[src/rtl/regfile_write_arbiter_if.sv]
// regfile_write_arbiter_if: requester bundle plus register-file write port
//   req/req_addr/req_data : requester -> arbiter (NREQ requests, 5-bit addr, 32-bit data each)
//   gnt                   : arbiter -> requesters, one-hot grant
//   we3/a3/wd3            : arbiter -> register file write port
//   init_busy/dropped     : arbiter status
interface regfile_write_arbiter_if #(parameter int NREQ = 3);
  logic [NREQ-1:0] req;
  logic [5*NREQ-1:0] req_addr;
  logic [32*NREQ-1:0] req_data;
  logic [NREQ-1:0] gnt;
  logic we3;
  logic [4:0] a3;
  logic [31:0] wd3;
  logic init_busy;
  logic dropped;
  modport master(output req, req_addr, req_data, input gnt, we3, a3, wd3, init_busy, dropped);
  modport slave(input req, req_addr, req_data, output gnt, we3, a3, wd3, init_busy, dropped);
endinterface

[src/rtl/regfile_write_arbiter.sv]
// regfile_write_arbiter: init sweep of all 32 registers, then round-robin sharing of the write port
//   clk, rst : clock and asynchronous active-high reset
//   bus_if   : slave side of regfile_write_arbiter_if (requests in, grant and write port out)
module regfile_write_arbiter #(
  parameter int NREQ = 3,
  parameter int INIT_EN = 1,
  parameter logic [31:0] INIT_VALUE = 32'h0000_0000,
  parameter int ZERO_PROTECT = 1
) (
  input logic clk,
  input logic rst,
  regfile_write_arbiter_if.slave bus_if
);
  localparam int PW = (NREQ > 1) ? $clog2(NREQ) : 1;
  typedef enum logic {INIT, ARB} state_t;
  state_t state_q, state_d;
  logic [4:0] cnt_q, cnt_d;
  logic [PW-1:0] ptr_q, ptr_d;
  logic we_q, we_d;
  logic [4:0] a_q, a_d;
  logic [31:0] wd_q, wd_d;
  logic drop_q, drop_d;
  logic found, grant, zero;
  logic [PW-1:0] gi;
  logic [4:0] addr;
  int j;
  // first requester at or after ptr, wrapping modulo NREQ
  always_comb begin
    found = 1'b0;
    gi = '0;
    j = 0;
    for (int k = 0; k < NREQ; k++) begin
      j = (int'(ptr_q) + k) % NREQ;
      if (!found && bus_if.req[j]) begin
        found = 1'b1;
        gi = PW'(j);
      end
    end
    grant = found && state_q == ARB && !rst;
    bus_if.gnt = grant ? NREQ'(1) << gi : '0;
  end
  always_comb begin
    state_d = state_q;
    cnt_d = cnt_q;
    ptr_d = ptr_q;
    we_d = 1'b0;
    a_d = a_q;
    wd_d = wd_q;
    drop_d = 1'b0;
    addr = bus_if.req_addr[int'(gi)*5 +: 5];
    zero = ZERO_PROTECT != 0 && addr == 5'd0;
    if (state_q == INIT) begin
      we_d = 1'b1;
      a_d = cnt_q;
      wd_d = INIT_VALUE;
      cnt_d = cnt_q + 5'd1;
      state_d = cnt_q == 5'd31 ? ARB : INIT;
    end else if (grant) begin
      we_d = !zero;
      drop_d = zero;
      a_d = zero ? a_q : addr;
      wd_d = zero ? wd_q : bus_if.req_data[int'(gi)*32 +: 32];
      ptr_d = gi == PW'(NREQ - 1) ? '0 : gi + 1'b1;
    end
  end
  always_ff @(posedge clk or posedge rst) begin
    if (rst) begin
      state_q <= INIT_EN != 0 ? INIT : ARB;
      cnt_q <= '0;
      ptr_q <= '0;
      we_q <= 1'b0;
      a_q <= '0;
      wd_q <= '0;
      drop_q <= 1'b0;
    end else begin
      state_q <= state_d;
      cnt_q <= cnt_d;
      ptr_q <= ptr_d;
      we_q <= we_d;
      a_q <= a_d;
      wd_q <= wd_d;
      drop_q <= drop_d;
    end
  end
  assign bus_if.we3 = we_q;
  assign bus_if.a3 = a_q;
  assign bus_if.wd3 = wd_q;
  assign bus_if.dropped = drop_q;
  assign bus_if.init_busy = state_q == INIT;
endmodule

[src/flat_wrapper.sv]
// flat-port wrapper written by rule: the top's interface ports become plain ports
module regfile_write_arbiter_flat 
#(
  parameter int NREQ = 3,
  parameter int INIT_EN = 1,
  parameter logic [31:0] INIT_VALUE = 32'h0000_0000,
  parameter int ZERO_PROTECT = 1
)
  (clk, rst, bus_if_req, bus_if_req_addr, bus_if_req_data, bus_if_gnt, bus_if_we3, bus_if_a3, bus_if_wd3, bus_if_init_busy, bus_if_dropped);
  regfile_write_arbiter_if #(.NREQ(NREQ)) bus_if_i ();
  input logic clk;
  input logic rst;
  input wire logic [$bits(bus_if_i.req)-1:0] bus_if_req;
  input wire logic [$bits(bus_if_i.req_addr)-1:0] bus_if_req_addr;
  input wire logic [$bits(bus_if_i.req_data)-1:0] bus_if_req_data;
  output wire logic [$bits(bus_if_i.gnt)-1:0] bus_if_gnt;
  output wire logic [$bits(bus_if_i.we3)-1:0] bus_if_we3;
  output wire logic [$bits(bus_if_i.a3)-1:0] bus_if_a3;
  output wire logic [$bits(bus_if_i.wd3)-1:0] bus_if_wd3;
  output wire logic [$bits(bus_if_i.init_busy)-1:0] bus_if_init_busy;
  output wire logic [$bits(bus_if_i.dropped)-1:0] bus_if_dropped;
  assign bus_if_i.req = bus_if_req;
  assign bus_if_i.req_addr = bus_if_req_addr;
  assign bus_if_i.req_data = bus_if_req_data;
  assign bus_if_gnt = bus_if_i.gnt;
  assign bus_if_we3 = bus_if_i.we3;
  assign bus_if_a3 = bus_if_i.a3;
  assign bus_if_wd3 = bus_if_i.wd3;
  assign bus_if_init_busy = bus_if_i.init_busy;
  assign bus_if_dropped = bus_if_i.dropped;
  regfile_write_arbiter #(.NREQ(NREQ), .INIT_EN(INIT_EN), .INIT_VALUE(INIT_VALUE), .ZERO_PROTECT(ZERO_PROTECT)) u_core (.clk(clk), .rst(rst), .bus_if(bus_if_i));
endmodule
[config.mk]
export PLATFORM = ihp-sg13g2
export DESIGN_NAME = regfile_write_arbiter_flat
export DESIGN_NICKNAME = d
export VERILOG_FILES = /design/src/rtl/regfile_write_arbiter_if.sv /design/src/rtl/regfile_write_arbiter.sv /design/src/flat_wrapper.sv
export SDC_FILE = /design/constraint.sdc
export NUM_CORES = 1
export LEC_CHECK = 0
export BUFFER_PORTS_ARGS = -buffer_cell sg13g2_buf_2
export CAP_MARGIN = 20
export CORE_MARGIN = 20
export CORE_UTILIZATION = 35
export CTS_CLUSTER_SIZE = 7
export DETAILED_ROUTE_END_ITERATION = 12
export GPL_TIMING_DRIVEN = 0
export MAX_ROUTING_LAYER = Metal4
export SKIP_CTS_REPAIR_TIMING = 1
export SYNTH_ARGS = -nofsm -noshare
export SYNTH_HDL_FRONTEND = slang
export SYNTH_SLANG_ARGS = --single-unit
[constraint.sdc]
create_clock -name clk -period 2.34 [get_ports clk]
set_input_delay 0 -clock clk [delete_from_list [all_inputs] [get_ports clk]]
set_output_delay 0 -clock clk [all_outputs]
set_load 0.005 [all_outputs]
==> out/qor.txt, run 1 <==
status = completed
Final Cycle Share = 0.9311
CTS tree = done
maximum clock rate = 459.0 MHz
Syn. warnings = 1
MaxCap Viol Count = 0
residual DRC count = 0
worst vdd ir = 5.855 mV
Area growth, synth to finish = 30.33%
Setup Skew = 0.004858 ns
chip width = 173.6 um
worst-path fanout max = 8
power density cells = 282.4 nW/um^2
Initial Util = 0.3655
crit path launch type = register
Util after Layout = 0.4763
# fillers = 1056
Post-Syn Area = 6245 um^2
Cells after DPL = 669
Root Buffer Master = buf_4
hpwl dp = 14950 um
fin nets = 799
kind of critical path = register to register
Final Non-Filler Cells = 682
Mapped Cells = 472
unrepaired setup endpoints after global routing = no
Reg clk slew, reported paths = 0.05 ns
nature of the critical path endpoint = register
top-area cell type share of the netlist area = 0.3688
worst-skew pair later-pin latency = 0.23 ns
slew at the pin closest to its max-slew limit = 0.2814 ns
Overflow after GRT = 0
Final Hold Vio Count = 0
Via density = 5.556
Vias = 3789
area leader, netlist = dfrbpq_1
PortBufs = 156
drt first pass iters = 4
Final Critical Period = 2.179 ns
Hold Path Class = input pin to register
die height = 173.6 um
first-pass GRT wire length = 27010 um
Sink Count = 47
number of CTS-inserted buffers = 9
die area = 30130 um^2
n_diodes = 0
antenna violations before repair = 0
Ports = 159
largest net degree at the start of global routing = 9
Post-synth top flop = dfrbpq_1
Detail Route Antenna Nets = 0
final wirelength = 17820 um
synthesized area per cell = 13.23 um^2
Critical Path AT = 2.28 ns
Post-synth top cells = inv_1, a22oi_1, dfrbpq_1
Yosys reg bits = 47
Netlist cell types = 28
Initial DRC Count = 141
Lkg Pwr = 606.3 nW
GRT Resource Usage Total = 0.1094
Synthesized Nets = 588
Worst EP required = 2.44 ns
Final setup viols = 0
Seq/Total Area, Yosys = 0.3688
share of layout cells above drive strength 1 = 0.2845
most frequent cell after synthesis = inv_1
Max H-tree Level = 3
Avg WL per Cell = 26.13 um
number of global-route vias before repair = 3961
top cells by area, synth = dfrbpq_1, a22oi_1, inv_1
# Taps = 0
row count = 34
pins over their fanout limit = 0
CTS max path bufs = 2
GPL Wtd Cong = 0.7397
Power, Total = 2.299 mW
Slew HR = 0.8878
Slew Limit Fails = 0
core area = 17090 um^2
-- path summary, 6_finish.rpt --
path | startpoint | to | slack (ns) | cells past startpoint
min in group asynchronous | rst | u_core.bus_if.wd3[25]$_DFFE_PP0P_ | 0.21 | 3
hold / removal | bus_if_req_data[38] | u_core.bus_if.wd3[6]$_DFFE_PP0P_ | 0.009 | 4
setup reg to reg | u_core.ptr_q[1]$_DFFE_PP0P_ | u_core.bus_if.wd3[29]$_DFFE_PP0P_ | 0.16 | 15
max in group asynchronous | rst | u_core.bus_if.wd3[15]$_DFFE_PP0P_ | 1.79 | 4
setup / recovery | u_core.ptr_q[1]$_DFFE_PP0P_ | u_core.bus_if.wd3[29]$_DFFE_PP0P_ | 0.16 | 15
hold reg to reg | u_core.cnt_q[4]$_DFFE_PP0N_ | u_core.cnt_q[4]$_DFFE_PP0N_ | 0.30 | 1
-- layout make-up --
cell class              instances  area [um^2]  area share
plain buffers                  39        564.3     0.06933
clock buffers                   9        130.6     0.01605
clock inverters                 1        5.443   0.0006687
inverters                      81        440.9     0.05417
multi-input cells             305         2939      0.3611
flip-flops and latches         47         2302      0.2829
repair buffers                200         1756      0.2158
-- layer usage --
metal | track usage | wire length [um] | vias up
Metal1 | - | - | 1996
Metal4 | 0.001194 | 391 | 0
Metal5 | - | 0 | -
Metal3 | 0.1248 | 7852 | 79
Metal2 | 0.1974 | 9580 | 1714
-- through the flow --
step | TNS [ns] | cell area [um^2] | hold slack, ns | worst slack, ns
floorplan | 0 | 6245 | 0.1551 | 0.8728
global placement | 0 | 7660 | 0.2304 | 0.7124
detailed placement | -1.248 | 7958 | 0.2277 | -0.09224
CTS | -1.698 | 8094 | -0.007171 | -0.1110
global route | 0 | 8139 | 0.000001499 | 0.01535
finish | 0 | 8139 | 0.009258 | 0.1613
-- logic make-up (layout without fill, tap and decap cells) --
kind of cell              after synthesis  in the layout  synth area share
xor gates and xnor gates                5              5           0.01163
and+or+nand+nor                       172            172            0.2444
buffers and inverters                 120            330            0.1607
DFF                                    47             47            0.3688
AOI/OAI and AO/OA                     128            128            0.2144
-- critical path: stages (launching register included) --
cell	delay (ns)
dfrbpq_1	0.19
buf_8	0.08
buf_1	0.13
nand2b_2	0.15
a21o_1	0.13
a21oi_2	0.08
buf_8	0.09
buf_2	0.15
a221oi_1	0.15
nor4_1	0.18
buf_2	0.14
buf_2	0.17
buf_8	0.11
buf_1	0.16
a22oi_1	0.10
o21ai_1	0.05
-- report_power, final --
part           internal, mW  switching (mW)  total, mW
Combinational         0.375           0.325      0.700
Sequential             1.23          0.0412       1.27
Clock                 0.143           0.183      0.327
-- state kept, by name, summed over array words and instances, names as in the netlist --
register               flops
u_core.bus_if.a3           5
u_core.bus_if.dropped      1
u_core.bus_if.wd3         32
u_core.bus_if.we3          1
u_core.cnt_q               5
u_core.ptr_q               2
u_core.state_q             1
-- cell usage in the layout (no fill, tap or decap) --
cell type      netlist  routed
buf_4                4      13
and2_1              35      35
nor3_1               2       2
dlygate4sd3_1        0       1
xnor2_1              5       5
nor2b_1             34      34
a22oi_1             71      71
or2_1                1       1
dfrbpq_1            47      47
buf_16               3       3
o21ai_1             35      35
nand2_1             39      39
buf_2                3     167
nand3b_1             5       5
nand2b_2             1       1
nand2b_1            36      36
buf_1               21      56
or4_1                1       1
nand3_1              5       5
nor4_1               3       3
a21oi_2              1       1
a21oi_1             10      10
inv_1               81      82
buf_8                8       8
and3_1               3       3
nand2_2              1       1
nor2_1               6       6
a221oi_1             3       3
a21o_1               8       8
Power figures use the tool's default switching activity.
==> run 2: changes to the inputs <==
Settings changed: RECOVER_POWER from default to 100.
==> run 2 against run 1 <==
Compared with the run above: fmax decreased by 0.14%; global-route usage unchanged; die area stayed put; sequential share of layout area rose by 0.30 points; sequential power hardly changed; non-clock buffer count unchanged; first-iteration DRC count decreased by 7.1%; via count shrank 0.66%; design area fell by 1.0%; critical path depth stayed put; register-to-register slack about the same; largest power group unchanged.
==> out/qor.txt, run 2 (synthesis results as in run 1) <==
worst-skew pair later-pin latency = 0.23 ns
most used routing layer = Metal2
commonest cells after routing, fill and taps aside = buf_2, buf_1, inv_1
Post-DP Area = 7958 um^2
most common cell after layout, fill and taps aside = buf_2
register area = 2302 um^2
nature of the critical path endpoint = register
post-route cell area = 8054 um^2
Overflow after GRT = 0
final wirelength = 17740 um
largest net degree at the start of global routing = 9
drt first pass iters = 4
worst path buffer plus inverter count = 8
slew at the pin closest to its max-slew limit = 0.2844 ns
core area = 17090 um^2
Cells after DPL = 669
Max H-tree Level = 3
Lkg Pwr = 609.1 nW
row count = 34
critical path's most frequent cell = buf_2
number of CTS-inserted buffers = 9
Final Non-Filler Cells = 682
first-pass GRT wire length = 27010 um
GR Util Metal2 = 0.1974
CP max-delay cell = dfrbpq_1
Root Buffer Master = buf_4
Metal3 global-route usage = 0.1248
share of layout cells above drive strength 1 = 0.2229
wire length on Metal3 = 7796 um
maximum clock rate = 458.4 MHz
PortBufs = 156
power density cells = 281.9 nW/um^2
worst vdd ir = 4.898 mV
chip width = 173.6 um
Critical Path AT = 2.29 ns
Final setup viols = 0
Metal2 WL = 9570 um
# fillers = 1067
critical path's top delay family = buffers and inverters
# Taps = 0
Slew Limit Fails = 0
residual DRC count = 0
Slew HR = 0.8866
Avg WL per Cell = 26.01 um
Reg clk slew, reported paths = 0.05 ns
MaxCap Viol Count = 0
Worst EP required = 2.44 ns
Final Cycle Share = 0.9323
CTS tree = done
n_diodes = 0
Detail Route Antenna Nets = 0
kind of critical path = register to register
Util after Layout = 0.4713
unrepaired setup endpoints after global routing = no
number of global-route vias before repair = 3961
GPL Wtd Cong = 0.7397
pins over their fanout limit = 0
crit-path max cell delay = 0.19 ns
Routed Metal4 length = 372 um
routing usage on Metal4 = 0.001194
antenna violations before repair = 0
die height = 173.6 um
hpwl dp = 14950 um
Hold Path Class = input pin to register
die area = 30130 um^2
Ports = 159
CP Cell Sequence = buf_8, buf_1, nand2b_2, a21o_1, a21oi_2, buf_4, buf_2, a221oi_1, nor4_1, buf_2, buf_2, buf_8, buf_1, a22oi_1, o21ai_1
crit path launch type = register
CTS max path bufs = 2
Sink Count = 47
fin nets = 799
Vias = 3764
Initial Util = 0.3655
Initial DRC Count = 131
Final Hold Vio Count = 0
max FFs per register = 32
status = completed
worst-path fanout max = 8
GRT Resource Usage Total = 0.1094
Multi-input gate area = 2939 um^2
Via density = 5.519
Setup Skew = 0.005028 ns
Area growth, synth to finish = 28.97%
Final Critical Period = 2.182 ns
==> run 2: report_power, final <==
part           switching (mW)  internal [mW]  total [mW]
clock network           0.183          0.143       0.327
logic                   0.323          0.349       0.673
registers              0.0395           1.23        1.27
total                   0.546           1.72        2.27
==> run 2: area by class of cell <==
cell class                      instances  area share
Timing Repair Buffer                  200      0.2086
Clock inverter                          1   0.0006758
Multi-Input combinational cell        305      0.3649
Clock buffer                            9     0.01622
Inverter                               81     0.05474
Buffer                                 39     0.06893
Sequential cell                        47      0.2859
==> run 2: layer usage <==
metal   part of all wire  vias up
Metal1                 -     1997
Metal2              0.54     1699
Metal3              0.44       68
Metal4             0.021        0
Metal5                 0        -
==> run 2: stage by stage <==
step	power [mW]	setup TNS [ns]	setup slack (ns)	hold WS (ns)
after detailed placement	1.983	-1.248	-0.09224	0.2277
after CTS	2.311	-1.698	-0.1110	-0.007171
after global placement	1.945	0	0.7124	0.2304
after global routing	2.395	0	0.01477	0.000001499
after floorplan	1.694	0	0.8728	0.1551
final	2.270	0	0.1583	0.007607
==> run 2: path summary, 6_finish.rpt <==
path / depth (start not counted) / slack [ns] / end / start
max reg2reg: 15 / 0.16 / u_core.bus_if.wd3[29]$_DFFE_PP0P_ / u_core.ptr_q[1]$_DFFE_PP0P_
min: 4 / 0.008 / u_core.bus_if.wd3[6]$_DFFE_PP0P_ / bus_if_req_data[38]
max: 15 / 0.16 / u_core.bus_if.wd3[29]$_DFFE_PP0P_ / u_core.ptr_q[1]$_DFFE_PP0P_
max in group asynchronous: 4 / 1.79 / u_core.bus_if.wd3[15]$_DFFE_PP0P_ / rst
min in group asynchronous: 3 / 0.21 / u_core.bus_if.wd3[25]$_DFFE_PP0P_ / rst
min reg2reg: 1 / 0.29 / u_core.cnt_q[4]$_DFFE_PP0N_ / u_core.cnt_q[4]$_DFFE_PP0N_
==> run 2: worst reg2reg max path, stage by stage, from the launching register on <==
cell and delay (ns):
dfrbpq_1 0.19, buf_8 0.08, buf_1 0.13, nand2b_2 0.15, a21o_1 0.13, a21oi_2 0.07
buf_4 0.10, buf_2 0.15, a221oi_1 0.15, nor4_1 0.17, buf_2 0.14, buf_2 0.17
buf_8 0.11, buf_1 0.16, a22oi_1 0.11, o21ai_1 0.05
==> run 3: changes to the inputs <==
Settings changed: CORE_UTILIZATION 35 to 30.
==> run 3 against run 2 <==
Compared with the run above: clock power rose by 54%; critical path depth is the same; sequential share of layout area down 0.29 points; clock skew down 0.0019 ns; setup slack worse by 0.021 ns; core utilization down 6.7 points; register-to-register slack got worse by 0.02 ns; via count is 0.69% higher; fmax down 0.96%; final cell count is 0.15% higher.
==> out/qor.txt, run 3 (synthesis results as in run 1) <==
status = completed
PortBufs = 156
n_diodes = 0
Worst Hold Path EP = u_core.bus_if.wd3[6]$_DFFE_PP0P_
first-pass GRT wire length = 28680 um
Overflow after GRT = 0
die height = 184.3 um
chip width = 184.3 um
drt first pass iters = 4
final wirelength = 18970 um
pins over their fanout limit = 0
Root Buffer Master = buf_8
die area = 33960 um^2
most common cell after layout, fill and taps aside = buf_2
# fillers = 1361
slack of the critical path = 0.1373 ns
Detail Route Antenna Nets = 0
Hold Path Class = input pin to register
Reg clk slew, reported paths = 0.03 ns
maximum clock rate = 454.0 MHz
share of layout cells above drive strength 1 = 0.2182
# Taps = 0
Sink Count = 47
max FFs per register = 32
nature of the critical path endpoint = register
Multi-input gate area = 2939 um^2
number of CTS-inserted buffers = 9
commonest cells after routing, fill and taps aside = buf_2, buf_1, inv_1
Util after Layout = 0.4041
Final Non-Filler Cells = 683
Hold Path Stages = 4
Area growth, synth to finish = 30.30%
Initial DRC Count = 202
Final Cycle Share = 0.9413
worst-skew pair later-pin latency = 0.18 ns
worst path buffer plus inverter count = 8
worst vdd ir = 6.850 mV
row count = 37
Critical Path AT = 2.24 ns
Via density = 5.549
CP Cell Sequence = buf_8, buf_1, nand2b_2, a21o_1, a21oi_2, buf_8, buf_2, a221oi_1, nor4_1, buf_2, buf_2, buf_8, buf_1, a22oi_1, o21ai_1
Ports = 159
kind of critical path = register to register
Initial Util = 0.3101
Slew HR = 0.9015
worst reg2reg path depth = 15
critical path's top delay family = buffers and inverters
r2r setup slk = 0.14 ns
largest net degree at the start of global routing = 9
worst-path fanout max = 8
pre-CTS WS = -0.09356 ns
WHS = 0.07099 ns
GPL Wtd Cong = 0.7084
crit path launch type = register
CTS max path bufs = 2
residual DRC count = 0
CP max-delay cell = nor4_1
crit-path max cell delay = 0.19 ns
hpwl dp = 15890 um
post-route cell area = 8138 um^2
Vias = 3790
core area = 20140 um^2
Cells after DPL = 671
fin nets = 800
Post-DP Area = 7972 um^2
antenna violations before repair = 0
register area = 2302 um^2
Reg-to-Reg End = u_core.bus_if.wd3[8]$_DFFE_PP0P_
Lkg Pwr = 784.7 nW
startpoint of the worst hold path = bus_if_req_data[38]
Final Critical Period = 2.203 ns
power density cells = 302.6 nW/um^2
Setup Skew = 0.003079 ns
Final Hold Vio Count = 0
Final setup viols = 0
Slew Limit Fails = 0
Max H-tree Level = 3
Avg WL per Cell = 27.77 um
number of global-route vias before repair = 4035
GRT Resource Usage Total = 0.1050
CTS tree = done
MaxCap Viol Count = 0
slew at the pin closest to its max-slew limit = 0.2470 ns
Worst EP required = 2.38 ns
reg2reg start = u_core.ptr_q[1]$_DFFE_PP0P_
run 3: worst max path at each step:
stage	from	to	slack, ns	cells past startpoint
after CTS	u_core.ptr_q[1]$_DFFE_PP0P_	u_core.bus_if.wd3[0]$_DFFE_PP0P_	-0.11	15
after global placement	u_core.ptr_q[1]$_DFFE_PP0P_	u_core.bus_if.wd3[13]$_DFFE_PP0P_	0.68	11
after global routing	u_core.ptr_q[1]$_DFFE_PP0P_	u_core.bus_if.wd3[8]$_DFFE_PP0P_	-0.02	15
after floorplan	u_core.ptr_q[1]$_DFFE_PP0P_	u_core.bus_if.wd3[10]$_DFFE_PP0P_	0.87	11
after detailed placement	u_core.ptr_q[1]$_DFFE_PP0P_	u_core.bus_if.wd3[0]$_DFFE_PP0P_	-0.09	15
final	u_core.ptr_q[1]$_DFFE_PP0P_	u_core.bus_if.wd3[8]$_DFFE_PP0P_	0.14	15
run 3: layout make-up:
| type | instances | area share |
|---|---|---|
| Sequential cell | 47 | 0.2829 |
| Clock buffer | 9 | 0.02609 |
| Inverter | 81 | 0.05418 |
| Clock inverter | 1 | 0.0006689 |
| Multi-Input combinational cell | 305 | 0.3612 |
| Buffer | 39 | 0.06912 |
| Timing Repair Buffer | 201 | 0.2058 |
run 3: routing by layer:
layer	wire length (um)	GRT usage
Metal2	9835	0.1858
Metal3	8828	0.1236
Metal4	303	0
Metal5	0	-
run 3: report_power, final:
group | switching [mW] | internal [mW] | total, mW
registers | 0.0380 | 1.24 | 1.27
clock network | 0.218 | 0.284 | 0.503
logic | 0.336 | 0.350 | 0.686
run 3: worst min-delay path, stage by stage:
cell      delay [ns]
buf_2           0.06
nand2b_1        0.07
nand2_1         0.04
o21ai_1         0.05
run 3: stage by stage:
stage	power (mW)	TNS (ns)
floorplan	1.694	0
global placement	1.952	0
detailed placement	1.998	-1.399
CTS	2.504	-1.711
global route	2.588	-0.02124
finish	2.462	0
